**src/rtl/seg_bus_responder.sv**
```systemverilog
// seg_bus_responder: display-side responder for the two-wire segment bus.
// Oversamples SCL/SDA, detects START/STOP, receives LSB-first bytes, ACKs
// them and decodes commands into shadow digit/control registers that commit
// to the outputs on STOP.
module seg_bus_responder #(
  parameter int SYNC_STAGES = 2,
  parameter int NUM_DIGITS  = 4
) (
  input  logic       clk_i,
  input  logic       sync_reset_i,
  input  logic       seg_scl_i,
  input  logic       sda_i,
  output logic       sda_out_o,
  output logic       sda_out_en_o,
  output logic [7:0] digits_o [NUM_DIGITS-1:0],
  output logic [3:0] ctrl_o,
  output logic       update_o,
  output logic       busy_o,
  output logic       cmd_error_o
);

  localparam int PTR_W = (NUM_DIGITS > 1) ? $clog2(NUM_DIGITS) : 1;
  localparam logic [PTR_W-1:0] PTR_LAST = PTR_W'(NUM_DIGITS - 1);

  typedef enum logic [1:0] {ST_IDLE, ST_CMD, ST_DATA, ST_IGNORE} state_t;

  logic [SYNC_STAGES-1:0] scl_sync_reg;
  logic [SYNC_STAGES-1:0] sda_sync_reg;
  logic                   scl_s;
  logic                   sda_s;
  logic                   scl_d_reg;
  logic                   sda_d_reg;
  logic                   scl_rise_reg;
  logic                   scl_fall_reg;
  logic                   start_reg;
  logic                   stop_reg;
  logic                   sda_bit_reg;

  state_t                 state_reg;
  state_t                 after_ack_reg;
  logic [6:0]             shift_reg;
  logic [3:0]             bit_cnt_reg;
  logic                   ack_wait_reg;
  logic                   ack_en_reg;
  logic                   acked_any_reg;
  logic [PTR_W-1:0]       ptr_reg;
  logic [7:0]             shadow_reg [NUM_DIGITS-1:0];
  logic [3:0]             ctrl_shadow_reg;
  logic [7:0]             digits_reg [NUM_DIGITS-1:0];
  logic [3:0]             ctrl_reg;
  logic                   update_reg;
  logic                   busy_reg;
  logic                   cmd_error_reg;
  logic [7:0]             byte_next;

  assign scl_s = scl_sync_reg[SYNC_STAGES-1];
  assign sda_s = sda_sync_reg[SYNC_STAGES-1];

  // Completed byte as it will look once the current bit is shifted in.
  assign byte_next = {sda_bit_reg, shift_reg};

  // Synchronizer chains; reset to the idle-high bus level so release is quiet.
  always_ff @(posedge clk_i) begin
    if (sync_reset_i) begin
      scl_sync_reg <= '1;
      sda_sync_reg <= '1;
    end else begin
      scl_sync_reg <= {scl_sync_reg[SYNC_STAGES-2:0], seg_scl_i};
      sda_sync_reg <= {sda_sync_reg[SYNC_STAGES-2:0], sda_i};
    end
  end

  // Edge detection, registered so bus events reach the FSM as clean pulses.
  always_ff @(posedge clk_i) begin
    if (sync_reset_i) begin
      scl_d_reg    <= 1'b1;
      sda_d_reg    <= 1'b1;
      scl_rise_reg <= 1'b0;
      scl_fall_reg <= 1'b0;
      start_reg    <= 1'b0;
      stop_reg     <= 1'b0;
      sda_bit_reg  <= 1'b1;
    end else begin
      scl_d_reg    <= scl_s;
      sda_d_reg    <= sda_s;
      scl_rise_reg <= scl_s & ~scl_d_reg;
      scl_fall_reg <= ~scl_s & scl_d_reg;
      start_reg    <= scl_s & scl_d_reg & sda_d_reg & ~sda_s;
      stop_reg     <= scl_s & scl_d_reg & ~sda_d_reg & sda_s;
      sda_bit_reg  <= sda_s;
    end
  end

  // Protocol FSM: framing, byte reception, ACK, command decode and commit.
  always_ff @(posedge clk_i) begin
    if (sync_reset_i) begin
      state_reg       <= ST_IDLE;
      after_ack_reg   <= ST_IDLE;
      shift_reg       <= '0;
      bit_cnt_reg     <= '0;
      ack_wait_reg    <= 1'b0;
      ack_en_reg      <= 1'b0;
      acked_any_reg   <= 1'b0;
      ptr_reg         <= '0;
      ctrl_shadow_reg <= '0;
      ctrl_reg        <= '0;
      update_reg      <= 1'b0;
      busy_reg        <= 1'b0;
      cmd_error_reg   <= 1'b0;
      for (int i = 0; i < NUM_DIGITS; i++) begin
        shadow_reg[i] <= '0;
        digits_reg[i] <= '0;
      end
    end else begin
      update_reg    <= 1'b0;
      cmd_error_reg <= 1'b0;
      if (start_reg) begin
        // START or repeated START: drop any frame in progress, reload shadows.
        state_reg       <= ST_CMD;
        busy_reg        <= 1'b1;
        bit_cnt_reg     <= '0;
        ack_wait_reg    <= 1'b0;
        ack_en_reg      <= 1'b0;
        acked_any_reg   <= 1'b0;
        ctrl_shadow_reg <= ctrl_reg;
        for (int i = 0; i < NUM_DIGITS; i++) begin
          shadow_reg[i] <= digits_reg[i];
        end
      end else if (stop_reg) begin
        state_reg    <= ST_IDLE;
        busy_reg     <= 1'b0;
        bit_cnt_reg  <= '0;
        ack_wait_reg <= 1'b0;
        ack_en_reg   <= 1'b0;
        if (state_reg != ST_IDLE && acked_any_reg) begin
          update_reg <= 1'b1;
          ctrl_reg   <= ctrl_shadow_reg;
          for (int i = 0; i < NUM_DIGITS; i++) begin
            digits_reg[i] <= shadow_reg[i];
          end
        end
      end else if (state_reg == ST_CMD || state_reg == ST_DATA) begin
        if (ack_wait_reg) begin
          // First SCL fall pulls SDA low, the next one ends the ACK clock.
          if (scl_fall_reg) begin
            if (!ack_en_reg) begin
              ack_en_reg <= 1'b1;
            end else begin
              ack_en_reg   <= 1'b0;
              ack_wait_reg <= 1'b0;
              bit_cnt_reg  <= '0;
              state_reg    <= after_ack_reg;
            end
          end
        end else if (scl_rise_reg) begin
          shift_reg <= byte_next[7:1];
          if (bit_cnt_reg == 4'd7) begin
            bit_cnt_reg <= 4'd8;
            if (state_reg == ST_DATA) begin
              shadow_reg[ptr_reg] <= byte_next;
              ptr_reg             <= (ptr_reg == PTR_LAST) ? '0 : ptr_reg + 1'b1;
              acked_any_reg       <= 1'b1;
              ack_wait_reg        <= 1'b1;
              after_ack_reg       <= ST_DATA;
            end else begin
              casez (byte_next)
                8'b0100_0000: begin
                  ack_wait_reg  <= 1'b1;
                  after_ack_reg <= ST_IGNORE;
                end
                8'b11??_????: begin
                  ptr_reg       <= byte_next[PTR_W-1:0];
                  ack_wait_reg  <= 1'b1;
                  after_ack_reg <= ST_DATA;
                end
                8'b10??_????: begin
                  ctrl_shadow_reg <= byte_next[3:0];
                  acked_any_reg   <= 1'b1;
                  ack_wait_reg    <= 1'b1;
                  after_ack_reg   <= ST_IGNORE;
                end
                default: begin
                  cmd_error_reg <= 1'b1;
                  state_reg     <= ST_IGNORE;
                end
              endcase
            end
          end else begin
            bit_cnt_reg <= bit_cnt_reg + 4'd1;
          end
        end
      end
    end
  end

  genvar gi;
  generate
    for (gi = 0; gi < NUM_DIGITS; gi++) begin : g_digit
      assign digits_o[gi] = digits_reg[gi];
    end
  endgenerate

  assign sda_out_o    = 1'b0;
  assign sda_out_en_o = ack_en_reg;
  assign ctrl_o       = ctrl_reg;
  assign update_o     = update_reg;
  assign busy_o       = busy_reg;
  assign cmd_error_o  = cmd_error_reg;

endmodule

```
**config.mk**
```make
export PLATFORM = ihp-sg13g2
export DESIGN_NAME = seg_bus_responder
export DESIGN_NICKNAME = d
export VERILOG_FILES = /design/src/rtl/seg_bus_responder.sv
export SDC_FILE = /design/constraint.sdc
export NUM_CORES = 1
export LEC_CHECK = 0
export ABC_AREA = 1
export BUFFER_PORTS_ARGS = -buffer_cell sg13g2_buf_2
export CORE_UTILIZATION = 60
export CTS_BUF_LIST = sg13g2_buf_4
export DETAILED_ROUTE_END_ITERATION = 8
export PLACE_DENSITY = 0.84
export SETUP_SLACK_MARGIN = 0.15
export SYNTH_ARGS = -nofsm -noshare
export SYNTH_HDL_FRONTEND = slang
export SYNTH_SLANG_ARGS = --single-unit
```
**constraint.sdc**
```tcl
create_clock -name clk_i -period 1.6 [get_ports clk_i]
set_input_delay 0.16 -clock clk_i [delete_from_list [all_inputs] [get_ports clk_i]]
set_output_delay 0.16 -clock clk_i [all_outputs]
set_load 0.02 [all_outputs]
```
==> results of run 1 <==
layer usage:
metal   global-route usage  part of all wire  up-vias
Metal2               0.228              0.54     1666
Metal4                   0             0.051        6
Metal1                   -                 -     2050
Metal3               0.132              0.41      141
Metal5                   0            0.0021        -
what timing repair did:
item / in CTS / in global routing
hold endpoints to repair: 0 / 1
pin swaps: 1 / 3
hold buffers: 0 / 1
endpoints found under the setup margin: 2 / 35
setup buffers: 1 / 8
gates resized for setup: 0 / 2
layout make-up:
class                   count  area (µm²)
clock buffers              17         247
clock inverters             7        38.1
fillers                   653        3770
inverters                  76         432
multi-input cells         318        2750
flip-flops and latches    105        5140
tie cells                 106         769
repair buffers             85         742
cells in the mapped netlist (all sizes together), types with 3 or more instances:
cell type / count / share of area
nor3: 7 / 0.0092
a22oi: 17 / 0.022
nand3: 33 / 0.035
inv: 76 / 0.050
nor4: 3 / 0.0051
a21oi: 49 / 0.052
nand2b: 13 / 0.014
nor2b: 5 / 0.0058
dfrbpq: 105 / 0.60
nand2: 89 / 0.077
buf: 20 / 0.022
o21ai: 59 / 0.063
nor2: 40 / 0.035
path summary, 6_finish.rpt:
path / end / slack [ns] / cells past startpoint / start
worst min register to register: sda_sync_reg[1]$_SDFF_PP1_ / 0.27 / 1 / sda_sync_reg[0]$_SDFF_PP1_
worst max register to register: ptr_reg[1]$_SDFFE_PP0P_ / 0.25 / 9 / state_reg[1]$_SDFFE_PP0P_
worst min-delay path: sda_sync_reg[0]$_SDFF_PP1_ / 0.03 / 2 / sda_i
worst max-delay path: ptr_reg[1]$_SDFFE_PP0P_ / 0.25 / 9 / state_reg[1]$_SDFFE_PP0P_
cell families (layout without fill, tap and decap cells):
kind of cell	after synthesis	count (layout)
compound gates	125	125
simple gates	192	192
other cells	2	106
buf+inv	96	185
flops	105	105
xor+xnor	1	1
where the power goes:
group	switching (mW)	internal [mW]
sequential	0.00425	3.53
clock	0.535	0.402
combinational	0.0776	0.0185
==> flow_metrics.tcl, run 1 <==
set metrics [dict create \
    slowest_delay_ns 0.22 \
    grt_pass1_wl_um 23900 \
    syn_area_mm2 0.00852 \
    vdd_ir_drop_max_v 0.00883 \
    synth-simple-area-share 0.184 \
    total_power_mw 4.57 \
    avgSynthCellArea_um2 16.3 \
    run_status "finished with violations" \
    end_kind "flop" \
    fin_hold_ws_ns 0.0327 \
    start_util 0.613 \
    drt_wl_total_um 15000 \
    finalHoldViolations 0 \
    slowest_stage "dfrbpq_1" \
    syn_inst 521 \
    fin_ws_ns 0.251 \
    fin_util 0.728 \
    fin_tns_setup_ns 0 \
    clock.fmax_mhz 741 \
    fin_crit_ns 1.35 \
    dieArea_mm2 0.0238 \
    setup_viol 0 \
    min_path_type "in2reg" \
    portBuffers 43 \
    cp_top_family "simple AND/OR/NAND/NOR gates" \
    cts_max_level 4 \
    post-place-cells 680 \
    synth-main-ff-cell "dfrbpq_1" \
    gp_congestion 0.465 \
    final_cell_mix "dfrbpq_1 (105), tiehi (105), nand2_1 (87), inv_1 (79), o21ai_1 (59)" \
    worst_slew_pin_slew_ns 0.288 \
    synth-xor-area-share 0.00170 \
    path_cells "xor2_1, nand2_1, nor2_1, inv_1, nor2_2, nand2b_1, inv_1, o21ai_1, a21oi_1" \
    critical_path_buf_inv_count 2 \
    coreArea_mm2 0.0139 \
    avgRoutedWirePerCell_um 21.0 \
    ys_seq_area_frac 0.604 \
    clock_path_buffers 2 \
    antenna_found_initial 0 \
    dpl_cell_area_mm2 0.00971 \
    cts.sinks 105 \
    crit_required_ns 1.77 \
    ios 45 \
    grt_max_degree 17 \
    cts_tree "done" \
    drtPass1Iterations 4 \
    drc 0 \
    drv_fanout 1 \
    maxCapViolations 0 \
    design_area_mm2 0.0101 \
    violations "fanout limit" \
    critPathMostFrequentCell "inv_1" \
    cts-root-buf "buf_4" \
    post-place-ws_ns 0.150 \
    nNetsFinal 713 \
    synth_comb_area_leader "simple AND/OR/NAND/NOR gates" \
    die_x_um 154 \
    diodes 0 \
    die_y_um 154 \
    critPathLaunchType "flop" \
    row_count 31 \
    yosys_warnings 1 \
    cp_max_fo 5 \
    wl_metal4_um 760 \
    fin_crit_sh 0.843 \
    area.growth.synth_to_final_pct 18.8 \
    final_antenna_net_count 0 \
    ys_types 28 \
    grt_pass1_vias 3875 \
    grt.overflow.total 0 \
    vias 3863 \
    arrival_ns 1.52 \
    synth_compound_gate_area_share 0.137 \
    wl_metal3_um 6150 \
    vias_per_cell 5.41 \
    dr.first_iter.drc_count 329 \
    rsz0062_at_grt "false" \
    cts_buffers 17 \
    stdcell_count 714 \
    hpwl_um 11600 \
    p_leak_nw 277 \
    wl_metal2_um 8060 \
    clk_latency_ns 0.29 \
    drive_gt1_frac 0.111 \
    clkTransAtPathRegs_ns 0.05 \
    power_density_mw_per_mm2 451 \
    synth_mux_area_frac 0 \
    ys_seq_elements 105 \
    slew-limit-headroom 0.885 \
    drv_slew 0 \
    finClkSkew_ns 0.00550 \
    grt_use_total 0.0869 \
    taps 0 \
    crit_type "reg2reg" \
]
Power figures use the tool's default switching activity.
==> run 2, diff against run 1 <==
Settings changed: CORE_UTILIZATION 60 to 54, PLACE_DENSITY 0.84 to 0.79.
Clock period 1.6 ns to 1.1 ns, I/O delays scaled along.
==> run 2 against run 1 <==
  * The flow finishes with violations (fanout limit, setup timing)
  * Worst hold slack better by 0.11 ns
  * Critical path type unchanged
  * Via count up 7.5%
  * Utilization up 2.7 points
  * Largest cell class unchanged
==> flow_metrics.tcl, run 2 (synthesized netlist as in run 1, its figures left out) <==
set metrics [dict create \
    path_cells "nand2_2, nor2b_2, nand2b_1, inv_2, nand2_2, nor3_2, nand2b_2, buf_8, nor2_2, a21oi_2, nand2_1" \
    post-place-cells 719 \
    crit_end "shadow_reg[2][0]$_DFFE_PP_" \
    grt_use_total 0.0886 \
    clk_latency_ns 0.30 \
    die_y_um 161 \
    p_clk_frac 0.215 \
    p_int_mw 5.81 \
    avgRoutedWirePerCell_um 21.9 \
    min_path_type "in2reg" \
    cts.sinks 105 \
    p_leak_nw 311 \
    drv_fanout 1 \
    portBuffers 43 \
    grt.overflow.total 0 \
    layout_commonest_cell "tiehi" \
    n_fill_cell 629 \
    slowest_stage "dfrbpq_2" \
    drt_wl_total_um 17200 \
    crit_required_ns 1.28 \
    power_frac_seq 0.754 \
    nNetsFinal 774 \
    vdd_ir_drop_max_v 0.0131 \
    fin_ws_ns -0.0784 \
    crit_start "bit_cnt_reg[1]$_SDFFE_PP0P_" \
    r2r_setup_slack_ns -0.08 \
    fin_crit_sh 1.07 \
    critPathLaunchType "flop" \
    area.growth.synth_to_final_pct 34.4 \
    gp_congestion 0.470 \
    cp_top_family "simple AND/OR/NAND/NOR gates" \
    end_kind "flop" \
    p_comb_frac 0.030 \
    slew-limit-headroom 0.905 \
    clock_path_buffers 2 \
    cts-root-buf "buf_4" \
    reg2reg_to "shadow_reg[2][0]$_DFFE_PP_" \
    finClkSkew_ns 0.0135 \
    r2r.worst_path.cells 11 \
    diodes 0 \
    fin_tns_setup_ns -2.04 \
    arrival_ns 1.36 \
    power_density_mw_per_mm2 595 \
    clkTransAtPathRegs_ns 0.05 \
    grt_max_degree 17 \
    p_sw_frac 0.146 \
    coreArea_mm2 0.0152 \
    finalHoldViolations 0 \
    slowest_delay_ns 0.20 \
    start_util 0.562 \
    worst_slew_pin_slew_ns 0.238 \
    drtPass1Iterations 4 \
    dieArea_mm2 0.0258 \
    run_status "finished with violations" \
    final_antenna_net_count 0 \
    critPathMostFrequentCell "nand2_2" \
    hpwl_um 12000 \
    fin_crit_ns 1.18 \
    cts_tree "done" \
    netSwitchingPower_uw 996 \
    drv_slew 0 \
    drc 0 \
    die_x_um 161 \
    grt_pass1_wl_um 26300 \
    cp.depth 11 \
    rsz0062_at_grt "true" \
    critical_path_buf_inv_count 2 \
    ios 45 \
    row_count 32 \
    cp_max_fo 8 \
    vias_per_cell 5.30 \
    clock.fmax_mhz 849 \
    final_cell_mix "tiehi (105), dfrbpq_1 (100), inv_1 (80), buf_1 (65), o21ai_1 (59)" \
    cts_max_level 4 \
    drive_gt1_frac 0.243 \
    crit_type "reg2reg" \
    vias 4151 \
    setup_viol 47 \
    antenna_found_initial 0 \
    taps 0 \
    fin_util 0.756 \
    dr.first_iter.drc_count 321 \
    total_power_mw 6.81 \
    violations "fanout limit, setup timing" \
    stdcell_count 783 \
    cts_buffers 17 \
    r2r_start "bit_cnt_reg[1]$_SDFFE_PP0P_" \
    fin_hold_ws_ns 0.138 \
    maxCapViolations 0 \
    grt_pass1_vias 4072 \
]
[run 2: tightest hold or removal path, cell delays in order]
cell,delay [ns]
buf_2,0.06
inv_2,0.03
buf_1,0.12
nand2_1,0.05
[run 2: worst min path at each step]
stage	endpoint	slack, ns	start	cells after the start
final	sda_bit_reg$_SDFF_PP1_	0.14	sync_reset_i	4
after global routing	ctrl_shadow_reg[1]$_SDFFE_PP0P_	0.11	sync_reset_i	3
after CTS	acked_any_reg$_SDFFE_PP0P_	0.02	sync_reset_i	4
after detailed placement	start_reg$_SDFF_PP0_	0.25	sda_sync_reg[1]$_SDFF_PP1_	1
after global placement	scl_rise_reg$_SDFF_PP0_	0.26	scl_d_reg$_SDFF_PP1_	1
after floorplan	scl_sync_reg[0]$_SDFF_PP1_	0.21	seg_scl_i	1
[run 2: power groups by stage]
stage | Combinational (mW) | Clock, mW | Sequential [mW]
global placement | 0.150 | 0 | 5.22
finish | 0.205 | 1.47 | 5.14
floorplan | 0.101 | 0 | 5.21
CTS | 0.185 | 1.49 | 5.13
detailed placement | 0.153 | 0 | 5.22
global route | 0.226 | 1.64 | 5.13
[run 2: final cells by class]
type	instances	area [µm²]	area share
sequential	105	5150	0.450
multi-input combinational	318	3020	0.264
timing repair buffer	146	1720	0.150
tie	106	769	0.0672
inverter	76	459	0.0401
clock buffer	17	247	0.0216
clock inverter	15	81.6	0.00713
[run 2: metrics by stage]
step,cell area (µm²),worst slack [ns]
floorplan,9320,-0.0455
global placement,10200,-0.0184
detailed placement,10200,-0.0738
CTS,11200,-0.0186
global route,11400,-0.163
finish,11400,-0.0784
[run 2: per-layer routing]
| metal | global-route usage | wire (µm) |
|---|---|---|
| Metal3 | 0.122 | 6350 |
| Metal5 | 0 | 112 |
| Metal2 | 0.245 | 9980 |
| Metal4 | 0.00280 | 741 |
[run 2: timing repair]
| item | 4_1_cts | 5_1_grt |
|---|---|---|
| gates resized for setup | 86 | 32 |
| hold buffers | 2 | 0 |
| setup buffers | 19 | 11 |
| endpoints found under the setup margin | 90 | 94 |
| pin swaps | 22 | 16 |
| hold endpoints to repair | 2 | 0 |
==> run 3, diff against run 2 <==
Clock period 1.1 ns to 1 ns, I/O delays scaled along.
==> run 3 against run 2 <==
  * The flow still finishes with violations (fanout limit, setup timing)
  * Utilization increased by 2.9 points
  * Register-to-register slack worse by 0.14 ns
  * Worst setup slack worse by 0.14 ns
  * First-iteration DRC count rose by 4.4%
  * Largest cell class unchanged
  * Sequential share of layout area down 1.7 points
  * Power is 10% higher
  * Critical endpoint is now state_reg[0]$_SDFFE_PP0P_
==> flow_metrics.tcl, run 3 (synthesized netlist as in run 1, its figures left out) <==
set metrics [dict create \
    violations "fanout limit, setup timing" \
    diodes 0 \
    slew-limit-headroom 0.913 \
    final_cell_mix "tiehi (105), dfrbpq_1 (99), inv_1 (80), buf_1 (79), o21ai_1 (59)" \
    arrival_ns 1.39 \
    clock_path_buffers 2 \
    dr.first_iter.drc_count 335 \
    vias_per_cell 5.40 \
    clock.fmax_mhz 820 \
    fin_ws_ns -0.220 \
    drtPass1Iterations 4 \
    drive_gt1_frac 0.288 \
    finalHoldViolations 0 \
    min_path_cells 5 \
    dieArea_mm2 0.0258 \
    fin_tns_setup_ns -11.55 \
    layout_commonest_cell "tiehi" \
    fin_crit_ns 1.22 \
    area.growth.synth_to_final_pct 39.7 \
    grt_max_degree 17 \
    use_metal4 0.00333 \
    cts-root-buf "buf_4" \
    grt_use_total 0.0937 \
    antenna_found_initial 0 \
    die_y_um 161 \
    critPathLaunchType "flop" \
    top_usage_layer "Metal2" \
    fin_crit_sh 1.22 \
    clk_latency_ns 0.30 \
    finClkSkew_ns 0.0115 \
    avgRoutedWirePerCell_um 23.0 \
    run_status "finished with violations" \
    min_path_type "in2reg" \
    p_leak_nw 294 \
    vdd_ir_drop_max_v 0.0117 \
    cp_max_fo 3 \
    drv_fanout 1 \
    grt_pass1_vias 4280 \
    grt_util_metal2 0.257 \
    hpwl_um 12600 \
    r2r.worst_path.cells 9 \
    stdcell_count 810 \
    post-place-cells 745 \
    start_util 0.562 \
    fin_util 0.785 \
    design_area_mm2 0.0119 \
    fin_hold_ws_ns 0.0935 \
    drc 0 \
    grt.overflow.total 0 \
    grt_pass1_wl_um 28000 \
    total_power_mw 7.50 \
    cts.sinks 105 \
    gp_congestion 0.470 \
    drv_slew 0 \
    worst_slew_pin_slew_ns 0.218 \
    coreArea_mm2 0.0152 \
    end_kind "flop" \
    cts_buffers 17 \
    portBuffers 43 \
    die_x_um 161 \
    maxCapViolations 0 \
    rsz0062_at_grt "true" \
    ios 45 \
    power_density_mw_per_mm2 631 \
    nNetsFinal 801 \
    cts_max_level 4 \
    clkTransAtPathRegs_ns 0.06 \
    dpl_cell_area_mm2 0.0106 \
    vias 4374 \
    crit_type "reg2reg" \
    row_count 32 \
    drt_wl_total_um 18600 \
    setup_viol 94 \
    crit_required_ns 1.17 \
    cts_tree "done" \
    taps 0 \
    use_metal3 0.130 \
    final_antenna_net_count 0 \
    post-place-ws_ns -0.203 \
]
==> run 3: cell count changes in the layout (fill, tap and decap cells not counted), sizes merged <==
cell	delta
buf	+27
==> run 3: what timing repair did <==
action,in CTS,in global routing
endpoints found under the setup margin,94,94
hold buffers,2,0
resized for setup,67,45
setup buffers,18,13
pin swaps,13,19
hold endpoints to repair,2,0
==> run 3: area by class of cell <==
| class | instances | area, µm² |
|---|---|---|
| Inverter | 76 | 459 |
| Sequential cell | 105 | 5150 |
| Clock buffer | 17 | 247 |
| Tie cell | 106 | 769 |
| Fill cell | 582 | 3260 |
| Multi-Input combinational cell | 318 | 3160 |
| Timing Repair Buffer | 173 | 2030 |
| Clock inverter | 15 | 81.6 |
==> run 3: power breakdown <==
| group | switching, mW | internal [mW] |
|---|---|---|
| logic | 0.151 | 0.0751 |
| registers | 0.00635 | 5.64 |
| clock network | 0.958 | 0.669 |
| total | 1.12 | 6.39 |
==> run 3: routing by layer <==
| metal | wire length, µm | vias to the layer above |
|---|---|---|
| Metal5 | 0 | - |
| Metal4 | 1150 | 0 |
| Metal3 | 6800 | 169 |
| Metal2 | 10700 | 1958 |
| Metal1 | - | 2247 |
==> run 3: worst max-delay path, cell delays in order, from the launching register on <==
cell and delay (ns):
dfrbpq_2 0.22, xor2_1 0.17, buf_2 0.12, nand3_1 0.12, a21oi_2 0.12, buf_2 0.10
nand2_2 0.07, nand2_2 0.05, nand2_2 0.05, a21oi_2 0.07
==> run 3: final timing paths <==
kind / from / to / slack [ns]
setup / recovery: state_reg[0]$_SDFFE_PP0P_ / state_reg[0]$_SDFFE_PP0P_ / -0.22
hold / removal: sync_reset_i / acked_any_reg$_SDFFE_PP0P_ / 0.09
setup reg to reg: state_reg[0]$_SDFFE_PP0P_ / state_reg[0]$_SDFFE_PP0P_ / -0.22
hold reg to reg: sda_sync_reg[1]$_SDFF_PP1_ / start_reg$_SDFF_PP0_ / 0.27
